==> src/rtl/exp_approx.sv <==
// Fixed-point e^x approximation: x*log2(e) splits into an integer exponent k and a
// fraction f, 2^f comes from a quadratic, and the result is scaled by 2^k with saturation.
module exp_approx #(
    parameter int WIDTH = 16,
    parameter int FRAC  = 8
) (
    input  logic                    clk,
    input  logic                    rst,
    input  logic                    in_valid,
    input  logic signed [WIDTH-1:0] x,
    output logic                    out_valid,
    output logic signed [WIDTH-1:0] y
);

    localparam int TW = 2*WIDTH - FRAC;
    localparam int KW = TW - FRAC;
    localparam int SW = $clog2(WIDTH);

    localparam longint LOG2E_I = ((longint'(14426950) << FRAC) + longint'(5000000)) / longint'(10000000);
    localparam longint C1_I    = ((longint'(21) << FRAC) + longint'(16)) / longint'(32);
    localparam longint C2_I    = ((longint'(11) << FRAC) + longint'(16)) / longint'(32);

    localparam logic signed [2*WIDTH-1:0] LOG2E = (2*WIDTH)'(LOG2E_I);
    localparam logic [2*FRAC-1:0]         C1    = (2*FRAC)'(C1_I);
    localparam logic [2*FRAC-1:0]         C2    = (2*FRAC)'(C2_I);
    localparam logic signed [KW-1:0]      K_SAT = KW'(WIDTH - 1 - FRAC);
    localparam logic signed [KW-1:0]      K_UNF = KW'(-(FRAC + 1));
    localparam logic [WIDTH-1:0]          Y_MAX = {1'b0, {(WIDTH-1){1'b1}}};

    // 2^f for f in [0,1): 1 + C1*f + C2*f^2, every product truncated
    function automatic logic [FRAC:0] poly(input logic [FRAC-1:0] f);
        logic [2*FRAC-1:0] fw;
        logic [2*FRAC-1:0] lin;
        logic [2*FRAC-1:0] sq;
        logic [2*FRAC-1:0] quad;
        fw   = (2*FRAC)'(f);
        lin  = (fw * C1) >> FRAC;
        sq   = (fw * fw) >> FRAC;
        quad = (sq * C2) >> FRAC;
        poly = (FRAC+1)'((2*FRAC)'(1 << FRAC) + lin + quad);
    endfunction

    // p is always in [2^FRAC, 2^(FRAC+1)), so the overflow/underflow points depend on k alone
    function automatic logic [WIDTH-1:0] scale(input logic signed [KW-1:0] k,
                                               input logic [FRAC:0] p);
        logic [WIDTH-1:0] pw;
        pw = WIDTH'(p);
        if (k >= K_SAT)
            scale = Y_MAX;
        else if (k <= K_UNF)
            scale = '0;
        else if (!k[KW-1])
            scale = pw << SW'(k);
        else
            scale = pw >> SW'(-k);
    endfunction

    logic signed [2*WIDTH-1:0] x_ext;
    logic signed [2*WIDTH-1:0] prod;
    logic signed [TW-1:0]      t_p0;
    logic signed [KW-1:0]      k_p1;
    logic [FRAC-1:0]           f_p1;
    logic signed [KW-1:0]      k_p2;
    logic [FRAC:0]             p_p2;
    logic                      vld_p0;
    logic                      vld_p1;
    logic                      vld_p2;

    always_comb begin
        x_ext = {{WIDTH{x[WIDTH-1]}}, x};
        prod  = x_ext * LOG2E;
    end

    always_ff @(posedge clk) begin
        if (rst) begin
            vld_p0    <= 1'b0;
            vld_p1    <= 1'b0;
            vld_p2    <= 1'b0;
            out_valid <= 1'b0;
            y         <= '0;
        end else begin
            vld_p0    <= in_valid;
            vld_p1    <= vld_p0;
            vld_p2    <= vld_p1;
            out_valid <= vld_p2;
            if (vld_p2)
                y <= scale(k_p2, p_p2);
        end
    end

    always_ff @(posedge clk) begin
        // p0: t = floor(x * log2(e))
        t_p0 <= TW'(prod >>> FRAC);
        // p1: integer / fraction split
        k_p1 <= KW'(t_p0 >>> FRAC);
        f_p1 <= t_p0[FRAC-1:0];
        // p2: fractional power of two
        k_p2 <= k_p1;
        p_p2 <= poly(f_p1);
    end

endmodule

==> config.mk <==
export PLATFORM = ihp-sg13g2
export DESIGN_NAME = exp_approx
export DESIGN_NICKNAME = d
export VERILOG_FILES = /design/src/rtl/exp_approx.sv
export SDC_FILE = /design/constraint.sdc
export NUM_CORES = 1
export LEC_CHECK = 0
export ABC_AREA = 1
export BUFFER_PORTS_ARGS = -buffer_cell sg13g2_buf_2
export CORE_MARGIN = 24
export CORE_UTILIZATION = 64
export DETAILED_ROUTE_END_ITERATION = 10
export GPL_TIMING_DRIVEN = 0
export HOLD_SLACK_MARGIN = 0.12
export PLACE_DENSITY = 0.83
export SLEW_MARGIN = 20
export SYNTH_ARGS = -nofsm -noshare
export SYNTH_HDL_FRONTEND = slang
export SYNTH_SLANG_ARGS = --single-unit
==> constraint.sdc <==
create_clock -name clk -period 4.32 [get_ports clk]
set_clock_uncertainty 0.05 [all_clocks]
set_input_delay 0.864 -clock clk [delete_from_list [all_inputs] [get_ports clk]]
set_output_delay 0.864 -clock clk [all_outputs]
set_load 0.05 [all_outputs]
==> ihp-sg13g2_excerpts/config.mk <==
# Excerpt of ihp-sg13g2/config.mk
# A value set with ?= is a default, which the design's own settings replace.
export DONT_USE_CELLS += \
sg13g2_lgcp_1 \
sg13g2_sighold \
sg13g2_slgcp_1 \
sg13g2_dfrbp_2
export CORE_MARGIN ?= 17.5
export PLACE_DENSITY ?= 0.65
export MIN_ROUTING_LAYER    ?= Metal2
export MAX_ROUTING_LAYER    ?= Metal5
==> ihp-sg13g2_excerpts/tech.lef <==
# Excerpt of ihp-sg13g2/lef/sg13g2_tech.lef
LAYER Metal2
  TYPE ROUTING ;
  DIRECTION VERTICAL ;
  PITCH 0.48 ;
  WIDTH 0.20 ;
END Metal2
LAYER Metal3
  TYPE ROUTING ;
  DIRECTION HORIZONTAL ;
  PITCH 0.42 ;
  WIDTH 0.20 ;
END Metal3
LAYER Metal4
  TYPE ROUTING ;
  DIRECTION VERTICAL ;
  PITCH 0.48 ;
  WIDTH 0.20 ;
END Metal4
LAYER Metal5
  TYPE ROUTING ;
  DIRECTION HORIZONTAL ;
  PITCH 0.42 ;
  WIDTH 0.20 ;
END Metal5
# Excerpt of ihp-sg13g2/lef/sg13g2_stdcell.lef
SITE CoreSite
  CLASS CORE ;
  SIZE 0.48 BY 3.78 ;
END CoreSite
==> ihp-sg13g2_excerpts/setRC.tcl <==
# Excerpt of ihp-sg13g2/setRC.tcl
# kohm/um and pF/um, for estimates until the routed wires are extracted.
set_layer_rc -layer Metal2 -resistance 2.53519E-03 -capacitance 1.69121E-04
set_layer_rc -layer Metal3 -resistance 1.54329E-03 -capacitance 1.82832E-04
set_layer_rc -layer Metal4 -resistance 6.31424E-04 -capacitance 1.66454E-04
set_layer_rc -layer Metal5 -resistance 6.84051E-04 -capacitance 8.57431E-05
set_wire_rc -signal -resistance 2.07259E-03 -capacitance 1.73072E-04
set_wire_rc -clock -resistance 2.48603E-03 -capacitance 1.44812E-04
==> ihp-sg13g2_excerpts/cells.lib <==
/* Parts of the Liberty data used for synthesis and timing (excerpt, values as in the source). It
   holds, for a selection of cell families, the type with the most instances after synthesis of the
   first run. It also covers part of the worst setup path after synthesis of the first run. Delay
   tables are given for some arcs of that path. Of an arc's conditions, only those that set its
   delay on the path are kept. The other tables are samples, cut to their first index points.
   Everything else is left out. */
/* ihp-sg13g2/lib/sg13g2_stdcell_typ_1p20V_25C.lib */
library (sg13g2_stdcell_typ_1p20V_25C) {
  delay_model : table_lookup;
  capacitive_load_unit (1,pf);
  leakage_power_unit : "1pW";
  time_unit : "1ns";
  voltage_unit : "1V";
  nom_temperature : 25;
  nom_voltage : 1.2;
  operating_conditions (sg13g2_stdcell_typ_1p20V_25C) {
    process : 1;
    temperature : 25;
    voltage : 1.2;
  }
  power_lut_template (POWER_7x7ds1) {
    variable_1 : input_transition_time;
    variable_2 : total_output_net_capacitance;
  }
  lu_table_template (TIMING_DELAY_7x7ds1) {
    variable_1 : input_net_transition;
    variable_2 : total_output_net_capacitance;
  }
  cell (sg13g2_a22oi_1) {
    area : 10.8486;
    pin (Y) {
      direction : "output";
      function : "!((A1*A2)+(B1*B2))";
      max_capacitance : 0.3;
      timing () {
        related_pin : "B2";
        timing_sense : negative_unate;
        timing_type : combinational;
        when : "(A1 * !A2)";
        cell_rise (TIMING_DELAY_7x7ds1) {
          index_1 ("0.0186, 0.0966, 0.174, 0.3294, 0.6408, 1.263, 2.5074");
          index_2 ("0.001, 0.0234, 0.039, 0.0648, 0.108, 0.18, 0.3");
          values ( \
            "0.0488768, 0.181292, 0.271338, 0.41983, 0.66821, 1.08206, 1.77091", \
            "0.0767183, 0.216653, 0.307048, 0.455959, 0.704842, 1.11851, 1.80894", \
            "0.0944001, 0.250369, 0.341671, 0.49049, 0.739276, 1.15394, 1.84245", \
            "0.118289, 0.310258, 0.410019, 0.563008, 0.81227, 1.22599, 1.91567", \
            "0.150558, 0.4019, 0.523683, 0.69707, 0.958837, 1.37604, 2.06512", \
            "0.191179, 0.527392, 0.684325, 0.902302, 1.20882, 1.66016, 2.35871", \
            "0.240286, 0.68933, 0.902984, 1.18863, 1.58235, 2.12844, 2.91052" \
          );
        }
      }
    }
    pin (A1) {
      direction : "input";
      capacitance : 0.00310361;
      rise_capacitance : 0.00308057;
      fall_capacitance : 0.00312665;
    }
    pin (A2) {
      direction : "input";
      capacitance : 0.00309569;
      rise_capacitance : 0.00314706;
      fall_capacitance : 0.00304433;
    }
    pin (B1) {
      direction : "input";
      capacitance : 0.00303787;
      rise_capacitance : 0.00317505;
      fall_capacitance : 0.0029007;
    }
    pin (B2) {
      direction : "input";
      capacitance : 0.00301539;
      rise_capacitance : 0.00307879;
      fall_capacitance : 0.002952;
    }
  }
  cell (sg13g2_inv_1) {
    area : 5.4432;
    cell_leakage_power : 63.0032;
    pin (Y) {
      direction : "output";
      function : "!(A)";
      max_capacitance : 0.3;
    }
    pin (A) {
      direction : "input";
      capacitance : 0.00286745;
      rise_capacitance : 0.0029192;
      fall_capacitance : 0.00281571;
    }
  }
  cell (sg13g2_nand2_1) {
    area : 7.2576;
    cell_leakage_power : 81.2456;
    pin (Y) {
      direction : "output";
      function : "!(A*B)";
      max_capacitance : 0.3;
      internal_power () {
        related_pin : "B";
        rise_power (POWER_7x7ds1) {
          index_1 ("0.0186, 0.0966");
          index_2 ("0.001, 0.0234");
          values ( \
            "0.00191815, 0.00206323", \
            "0.00176814, 0.00192937" \
          );
        }
      }
    }
    pin (A) {
      direction : "input";
      capacitance : 0.00288593;
      rise_capacitance : 0.00292764;
      fall_capacitance : 0.00284422;
    }
    pin (B) {
      direction : "input";
      capacitance : 0.00297812;
      rise_capacitance : 0.00309603;
      fall_capacitance : 0.0028602;
    }
  }
  cell (sg13g2_nor2_1) {
    area : 7.2576;
    pin (Y) {
      direction : "output";
      function : "!(A+B)";
      max_capacitance : 0.3;
      timing () {
        related_pin : "B";
        timing_sense : negative_unate;
        timing_type : combinational;
        cell_rise (TIMING_DELAY_7x7ds1) {
          index_1 ("0.0186, 0.0966, 0.174, 0.3294, 0.6408, 1.263, 2.5074");
          index_2 ("0.001, 0.0234, 0.039, 0.0648, 0.108, 0.18, 0.3");
          values ( \
            "0.0354437, 0.167884, 0.257977, 0.406183, 0.654438, 1.06774, 1.75696", \
            "0.0583183, 0.203188, 0.293381, 0.442158, 0.690831, 1.10461, 1.79402", \
            "0.0706742, 0.236449, 0.327929, 0.476635, 0.725244, 1.14, 1.82824", \
            "0.0875366, 0.294866, 0.395804, 0.54924, 0.798443, 1.21217, 1.90141", \
            "0.110238, 0.382659, 0.507416, 0.682432, 0.944948, 1.36212, 2.05097", \
            "0.139966, 0.503209, 0.664244, 0.885028, 1.19355, 1.64636, 2.34522", \
            "0.178398, 0.659607, 0.878351, 1.16965, 1.5666, 2.11326, 2.89652" \
          );
        }
      }
    }
    pin (A) {
      direction : "input";
      capacitance : 0.00304068;
      rise_capacitance : 0.00301218;
      fall_capacitance : 0.00306918;
    }
    pin (B) {
      direction : "input";
      capacitance : 0.00291906;
      rise_capacitance : 0.00299277;
      fall_capacitance : 0.00284534;
    }
  }
  cell (sg13g2_xnor2_1) {
    area : 14.5152;
    cell_leakage_power : 194.767;
    pin (Y) {
      direction : "output";
      function : "!(A^B)";
      max_capacitance : 0.3;
      timing () {
        related_pin : "B";
        timing_sense : non_unate;
        timing_type : combinational;
        cell_fall (TIMING_DELAY_7x7ds1) {
          index_1 ("0.0186, 0.0966, 0.174, 0.3294, 0.6408, 1.263, 2.5074");
          index_2 ("0.001, 0.0234, 0.039, 0.0648, 0.108, 0.18, 0.3");
          values ( \
            "0.0417193, 0.137047, 0.201079, 0.306714, 0.483506, 0.778165, 1.26886", \
            "0.0675306, 0.173567, 0.238452, 0.344595, 0.521668, 0.816716, 1.30723", \
            "0.0833229, 0.204682, 0.272579, 0.380088, 0.557519, 0.852631, 1.3439", \
            "0.103702, 0.256029, 0.332223, 0.44697, 0.62826, 0.924057, 1.41522", \
            "0.127592, 0.335639, 0.429565, 0.561897, 0.759877, 1.06631, 1.56026", \
            "0.154377, 0.452272, 0.576103, 0.743953, 0.978479, 1.3217, 1.84264", \
            "0.190643, 0.607598, 0.784516, 1.01205, 1.31491, 1.73413, 2.3301" \
          );
        }
      }
      internal_power () {
        related_pin : "B";
        rise_power (POWER_7x7ds1) {
          index_1 ("0.0186, 0.0966");
          index_2 ("0.001, 0.0234, 0.039");
          values ( \
            "0.00795466, 0.0079216, 0.00774113", \
            "0.00761747, 0.00777512, 0.00773681" \
          );
        }
      }
    }
    pin (A) {
      direction : "input";
      capacitance : 0.00562179;
      rise_capacitance : 0.00565498;
      fall_capacitance : 0.0055886;
    }
    pin (B) {
      direction : "input";
      capacitance : 0.00508831;
      rise_capacitance : 0.00510961;
      fall_capacitance : 0.00506701;
    }
  }
}
The excerpt's cells in the synthesized netlist of the first run.
Instances and area: nand2_1 (number 193, total area 1400.7 um^2); inv_1 (number 165, total area 898.1 um^2); xnor2_1 (number 111, total area 1611.2 um^2); nor2_1 (number 100, total area 725.8 um^2); a22oi_1 (number 11, total area 119.3 um^2); types not in the excerpt (28) (number 606, total area 8905.1 um^2); total (number 1186, total area 13660.2 um^2).

Cell delays on the worst setup path before layout of the first run. No wires, ideal clock.

Kind: input port to flip-flop. Input arrival: 0.8640 ns.

Arcs: buf_1 (arc A->X, transitions rise->rise, slew at the input 0.0000 ns, output load 0.0333 pF, arc delay 0.1349 ns); xor2_1 (arc B->X, transitions rise->rise, slew at the input 0.1436 ns, output load 0.0078 pF, arc delay 0.1589 ns); xnor2_1 (arc B->Y, transitions rise->rise, slew at the input 0.0982 ns, output load 0.0080 pF, arc delay 0.1222 ns); xnor2_1 (arc B->Y, transitions rise->rise, slew at the input 0.1058 ns, output load 0.0081 pF, arc delay 0.1246 ns); xnor2_1 (arc B->Y, transitions rise->rise, slew at the input 0.1076 ns, output load 0.0075 pF, arc delay 0.1231 ns); xnor2_1 (arc B->Y, transitions rise->rise, slew at the input 0.1031 ns, output load 0.0082 pF, arc delay 0.1241 ns); xor2_1 (arc B->X, transitions rise->rise, slew at the input 0.1080 ns, output load 0.0081 pF, arc delay 0.1507 ns); xnor2_1 (arc B->Y, transitions rise->rise, slew at the input 0.1027 ns, output load 0.0081 pF, arc delay 0.1237 ns); xnor2_1 (arc B->Y, transitions rise->fall, slew at the input 0.1071 ns, output load 0.0079 pF, arc delay 0.1030 ns); nor2_1 (arc B->Y, transitions fall->rise, slew at the input 0.0680 ns, output load 0.0030 pF, arc delay 0.0624 ns); nor2_1 (arc B->Y, transitions rise->fall, slew at the input 0.0531 ns, output load 0.0028 pF, arc delay 0.0364 ns); inv_1 (arc A->Y, transitions fall->rise, slew at the input 0.0270 ns, output load 0.0086 pF, arc delay 0.0454 ns); a21oi_1 (arc A1->Y, transitions rise->fall, slew at the input 0.0443 ns, output load 0.0114 pF, arc delay 0.0949 ns); a21oi_1 (arc A1->Y, transitions fall->rise, slew at the input 0.0875 ns, output load 0.0080 pF, arc delay 0.1129 ns); nand2_1 (arc A->Y, transitions rise->fall, slew at the input 0.0939 ns, output load 0.0030 pF, arc delay 0.0624 ns); a21oi_1 (arc A1->Y, transitions fall->rise, slew at the input 0.0441 ns, output load 0.0080 pF, arc delay 0.0974 ns); nand2_1 (arc A->Y, transitions rise->fall, slew at the input 0.0953 ns, output load 0.0030 pF, arc delay 0.0623 ns); a22oi_1 (arc B2->Y, transitions fall->rise, slew at the input 0.0439 ns, output load 0.0081 pF, arc delay 0.1009 ns); nand2_1 (arc A->Y, transitions rise->fall, slew at the input 0.1092 ns, output load 0.0030 pF, arc delay 0.0656 ns); a21oi_1 (arc A1->Y, transitions fall->rise, slew at the input 0.0466 ns, output load 0.0082 pF, arc delay 0.0992 ns); a22oi_1 (arc B2->Y, transitions rise->fall, slew at the input 0.0967 ns, output load 0.0082 pF, arc delay 0.0955 ns); o21ai_1 (arc A2->Y, transitions fall->rise, slew at the input 0.0845 ns, output load 0.0060 pF, arc delay 0.1198 ns); nand3b_1 (arc B->Y, transitions rise->fall, slew at the input 0.1032 ns, output load 0.0028 pF, arc delay 0.0945 ns); nand2_1 (arc A->Y, transitions fall->rise, slew at the input 0.0600 ns, output load 0.0081 pF, arc delay 0.0580 ns); xor2_1 (arc B->X, transitions rise->rise, slew at the input 0.0528 ns, output load 0.0014 pF, arc delay 0.0910 ns).

Data arrival time: 3.3280 ns. Required time: 4.1456 ns. Slack: 0.8176 ns.

==> results.toml, run 1 <==
[cells_and_area]
insertedDiodeCount = 0
synthToLayoutAreaGrowth_pct = 11.60
layout_nets = 1326
fillCellCount = 1061
layout.cells.non_filler = 1315
final_layout_size_suffix_gt1_share_pct = 8.289

[global_route]
grt_first_pass_wirelength_um = 37890
grt_antenna_before_repair = 0
grt.metal4_usage_pct = 0.02400
gr-usage-metal3_pct = 11.34
use_metal2_pct = 23.06
via_count_of_the_first_global_routing_pass = 6843
globalRoute.busiestLayer = "Metal2"
grt.overflow.total = 0
largest_net_degree_at_the_start_of_global_routing = 17
grt_use_total_pct = 8.272

[critical_path]
worst_ep_required_time_ns = 4.44
cell_with_the_largest_stage_delay_on_the_worst_path = "sg13g2_dfrbpq_1"
rrSetupSlack_ns = 0.52
crit_type = "reg -> reg"
critical_path.endpoint_type = "register"
worst_setup_path_start_kind = "register"
crit_path_max_fanout = 8
max_stage_delay_ns = 0.22
crit_path_frequent_cell = "sg13g2_nand2_2"
timing.critical_path.arrival_ns = 3.93

[min_path]
hold_path.class = "reg -> reg"

[timing]
slew-limit-headroom_pct = 88.44
rsz0062_at_grt = "no"
tightest_slew_ns = 0.2898
period_utilization_post_route_pct = 88.06
setup_tns_ns = 0
timing.final.crit_period_ns = 3.804
maxSlewViolCount = 0
drv_fanout = 1
hold_viol = 0
worst_slack_ns = 0.5156
final-setup-viol-count = 0
max_freq_mhz = 262.9

[placement]
post-place-ws_ns = 0.4040
placement.io_buffers = 18
detailedPlacementHpwl_um = 17770
gp_congestion = 0.4958
placed_instance_count = 1286

[yosys]
synthesis.instances = 1186
synth_commonest_cells = "sg13g2_nand2_1, sg13g2_inv_1, sg13g2_xnor2_1"
post_synth_main_area_contributors = "sg13g2_dfrbpq_1, sg13g2_xnor2_1, sg13g2_nand2_1"
synthDistinctLibCells = 33
synth_top_area_cell = "sg13g2_dfrbpq_1"
primary_ff_master_synth = "sg13g2_dfrbpq_1"
post-synth-top-count-cell = "sg13g2_nand2_1"
synth.avg_cell_area_um2 = 11.52
cell_area_after_synthesis_um2 = 13660
seq_cells_post_synth = 70
yosys_warnings = 1
synth.top_cell.area_share_pct = 25.10
synth_seq_area_share_pct = 25.10

[clock_network]
cts.path.max_buffers = 2
ctsHoldBuffers = 0
cts_root_buffer = "sg13g2_buf_8"
number_of_sinks_on_the_clock_net = 70
clk_pin_slew_ns = 0.03
cts_tree = "done"
h_tree_lvl_count = 4
worst_skew_pair.late_latency_ns = 0.30
numCtsBuffers = 17

[route]
routedWlPerCell_um = 16.98
via_per_inst = 5.480
drt.antenna.violating_nets = 0
drt_first_iter_violations = 399
post_route_drc = 0
detail_route.first_pass.iterations = 5
vias = 7206
wl_um = 22320

[run]
maxCapViolations = 0

[die]
coreArea_um2 = 20960
die-height_um = 194.1
die_boundary_width_um = 194.1
taps = 0
starting_utilization_of_the_core_area_pct = 65.17
design.portCount = 36
die_area_um2 = 37670
rows = 38

[outcome]
run_status = "finished with violations"
failed_checks = "max-fanout violations"
placed cells by master, fill, tap and decap left out, types with 17 or more instances in the layout:
cell type and instances:
sg13g2_nor2b_1 43, sg13g2_nand2b_1 29, sg13g2_xnor2_1 111, sg13g2_buf_2 20
sg13g2_buf_16 17, sg13g2_xor2_1 63, sg13g2_dfrbpq_1 70, sg13g2_nand3_1 71
sg13g2_tiehi 70, sg13g2_a21oi_1 95, sg13g2_buf_1 45, sg13g2_nor2_1 100
sg13g2_nand2_2 42, sg13g2_inv_1 174, sg13g2_and2_1 17, sg13g2_nand2_1 192
sg13g2_o21ai_1 78
per-layer routing:
metal,routed length [um],up-vias
Metal1,-,3951
Metal4,853,2
Metal3,8451,167
Metal5,3,-
Metal2,13020,3086
sequential cells by signal (all words and copies together), names as in the netlist:
name,flops
k_p2,9
t_p0,17
vld_p0,1
vld_p1,1
y,15
out_valid,1
f_p1,8
p_p2,8
vld_p2,1
k_p1,9
final timing paths:
| path | startpoint | to | cells after the start |
|---|---|---|---|
| worst max-delay path | f_p1[7] | p_p2[6] | 37 |
| worst min-delay path | t_p0[10] | k_p1[2] | 0 |
| worst max register to register | f_p1[7] | p_p2[6] | 37 |
| worst min register to register | t_p0[10] | k_p1[2] | 0 |
logic make-up after synthesis:
kind of cell              Yosys count  share of synthesized area [%]
buffers and inverters             210                          9.789
other                               2                         0.1063
xor gates and xnor gates          174                          18.49
AOI/OAI and AO/OA                 208                          14.77
DFF                                70                          25.10
and+or+nand+nor                   522                          31.74
worst max-delay path: cells and delay by family (launching register included):
family | cells | cell delay (ns)
flops | 1 | 0.22
xor+xnor | 2 | 0.27
simple gates | 29 | 2.45
compound gates | 3 | 0.39
buf+inv | 3 | 0.27
metrics by stage:
step / hold slack, ns / instance area, um2 / util (%)
final: 0.1388 / 15240 / 72.73
after global routing: 0.1351 / 15240 / 72.73
after CTS: 0.1200 / 15220 / 72.63
after detailed placement: 0.1342 / 14420 / 68.79
after global placement: 0.1339 / 14320 / 68.34
after floorplan: 0.1336 / 14160 / -
area by class of cell:
class                   instances  area [um2]  share of cell area (%)
plain buffers                  38       388.3                   2.547
clock buffers                  17       749.3                   4.915
clock inverters                10       54.43                  0.3571
inverters                     172       950.7                   6.237
multi-input cells             904        8883                   58.27
flip-flops and latches         70        3429                   22.49
tie cells                      71       515.3                   3.380
repair buffers                 33       274.0                   1.797
repair_timing:
item	in CTS	in global routing
endpoints found under the hold margin	0	0
endpoints found under the setup margin	0	2
setup buffers	0	2
gates resized for setup	0	3
Power of run 1 is not shown: default switching activity piles up to over one toggle a cycle in this logic, so the estimate is an artifact.
==> run 2: changes to the inputs <==
--- a/config.mk
+++ b/config.mk
@@ -7,12 +7,14 @@
 export LEC_CHECK = 0
 export ABC_AREA = 1
 export BUFFER_PORTS_ARGS = -buffer_cell sg13g2_buf_2
+export CELL_PAD_IN_SITES_DETAIL_PLACEMENT = 1
+export CELL_PAD_IN_SITES_GLOBAL_PLACEMENT = 2
 export CORE_MARGIN = 24
-export CORE_UTILIZATION = 64
+export CORE_UTILIZATION = 39
 export DETAILED_ROUTE_END_ITERATION = 10
 export GPL_TIMING_DRIVEN = 0
 export HOLD_SLACK_MARGIN = 0.12
-export PLACE_DENSITY = 0.83
+export PLACE_DENSITY_LB_ADDON = 0.1
 export SLEW_MARGIN = 20
 export SYNTH_ARGS = -nofsm -noshare
 export SYNTH_HDL_FRONTEND = slang
==> results.toml, run 2 (synthesis gave the netlist of run 1 again) <==
[die]
die_boundary_width_um = 235.2
starting_utilization_of_the_core_area_pct = 40.32
die_area_um2 = 55300
die-height_um = 235.2
taps = 0
coreArea_um2 = 33880
design.portCount = 36
rows = 48

[critical_path]
critical_path.endpoint_type = "register"
cp_buf_inv_count = 8
crit_path_max_fanout = 8
cell_with_the_largest_stage_delay_on_the_worst_path = "sg13g2_dfrbpq_1"
cpLargestDelayFamily = "simple AND/OR/NAND/NOR gates"
crit_path_frequent_cell = "sg13g2_nand2_2"
worst_setup_path_start_kind = "register"
timing.critical_path.arrival_ns = 3.93
worst_ep_required_time_ns = 4.45
crit_type = "reg -> reg"
max_stage_delay_ns = 0.21

[clock_network]
numCtsBuffers = 17
cts_root_buffer = "sg13g2_buf_8"
h_tree_lvl_count = 4
cts.path.max_buffers = 2
clk_pin_slew_ns = 0.03
number_of_sinks_on_the_clock_net = 70
worst_skew_pair.late_latency_ns = 0.30
cts_tree = "done"

[global_route]
grt_antenna_before_repair = 0
largest_net_degree_at_the_start_of_global_routing = 17
via_count_of_the_first_global_routing_pass = 7370
grt_first_pass_wirelength_um = 41320
grt_use_total_pct = 6.096
grt.overflow.total = 0

[route]
vias = 7018
detail_route.first_pass.iterations = 4
routedWlPerCell_um = 18.79
wl_um = 24780
post_route_drc = 0
drt.antenna.violating_nets = 0
drt_first_iter_violations = 212
via_per_inst = 5.321

[timing]
tightest_slew_ns = 0.3165
final-setup-viol-count = 0
setup_tns_ns = 0
slew-limit-headroom_pct = 87.38
hold_viol = 0
fin_worst_hold_slack_ns = 0.1372
max_freq_mhz = 262.7
period_utilization_post_route_pct = 88.11
maxSlewViolCount = 0
rsz0062_at_grt = "no"
timing.final.crit_period_ns = 3.807
drv_fanout = 1

[outcome]
failed_checks = "max-fanout violations"
run_status = "finished with violations"

[cells_and_area]
mostFrequentLayoutCell = "sg13g2_nand2_1"
top_register = "t_p0"
fillCellCount = 2621
multi_input_comb_area_um2 = 8880
synthToLayoutAreaGrowth_pct = 11.78
final_layout_size_suffix_gt1_share_pct = 8.188
layout_nets = 1330
mostFrequentLayoutCells = "sg13g2_nand2_1, sg13g2_inv_1, sg13g2_xnor2_1, sg13g2_nor2_1, sg13g2_a21oi_1"
insertedDiodeCount = 0
layout.cells.non_filler = 1319
largest_register_ffs = 17
seq_area_um2 = 3429
largestRegisters = "t_p0 (17), y (15)"

[placement]
placed_instance_count = 1286
detailedPlacementHpwl_um = 21050
gp_congestion = 0.4920
placement.io_buffers = 18

[min_path]
hold_path.class = "reg -> reg"

[run]
maxCapViolations = 0
==> run 2: per-layer routing <==
metal / routed length, um / track usage (%) / share of wire [%] / vias to the layer above
Metal5: 0 / 0 / 0 / -
Metal4: 228 / 0 / 0.92 / 0
Metal3: 10470 / 9.738 / 42 / 42
Metal2: 14080 / 15.21 / 57 / 3023
Metal1: - / - / - / 3953
==> run 2: worst reg2reg max path: cells and delay by family, from the launching register on <==
family	cells	stage delay, ns
simple gates	22	1.62
compound gates	6	0.74
buf+inv	8	0.62
xor+xnor	3	0.46
flops	1	0.21
==> run 2: cell type report <==
class | instances | share of cell area, %
Buffer | 38 | 2.543
Tie cell | 71 | 3.375
Sequential cell | 70 | 22.46
Inverter | 172 | 6.214
Clock inverter | 10 | 0.3565
Multi-Input combinational cell | 904 | 58.15
Timing Repair Buffer | 37 | 1.996
Clock buffer | 17 | 4.907
==> run 2: final timing paths <==
path                            startpoint      end  slack, ns  depth (start not counted)
worst max-delay path               f_p1[7]  p_p2[6]       0.51                         39
worst min-delay path              t_p0[11]  k_p1[3]       0.14                          0
worst max register to register     f_p1[7]  p_p2[6]       0.51                         39
worst min register to register    t_p0[11]  k_p1[3]       0.14                          0
==> run 2: what timing repair did <==
action	CTS	global route
setup buffers	0	6
resized for setup	0	2
hold buffers	0	0
endpoints found under the setup margin	0	4
==> run 2: metrics by stage <==
stage / instance area, um2 / setup slack [ns] / utilization (%)
6_report: 15270 / 0.5135 / 45.07
5_1_grt: 15270 / 0.008936 / 45.07
3_3_place_gp: 14320 / 0.3989 / 42.28
2_1_floorplan: 14160 / 0.8176 / -
3_5_place_dp: 14420 / 0.2395 / 42.56
4_1_cts: 15220 / 0.2188 / 44.93
Power of run 2 is left out for the same reason.
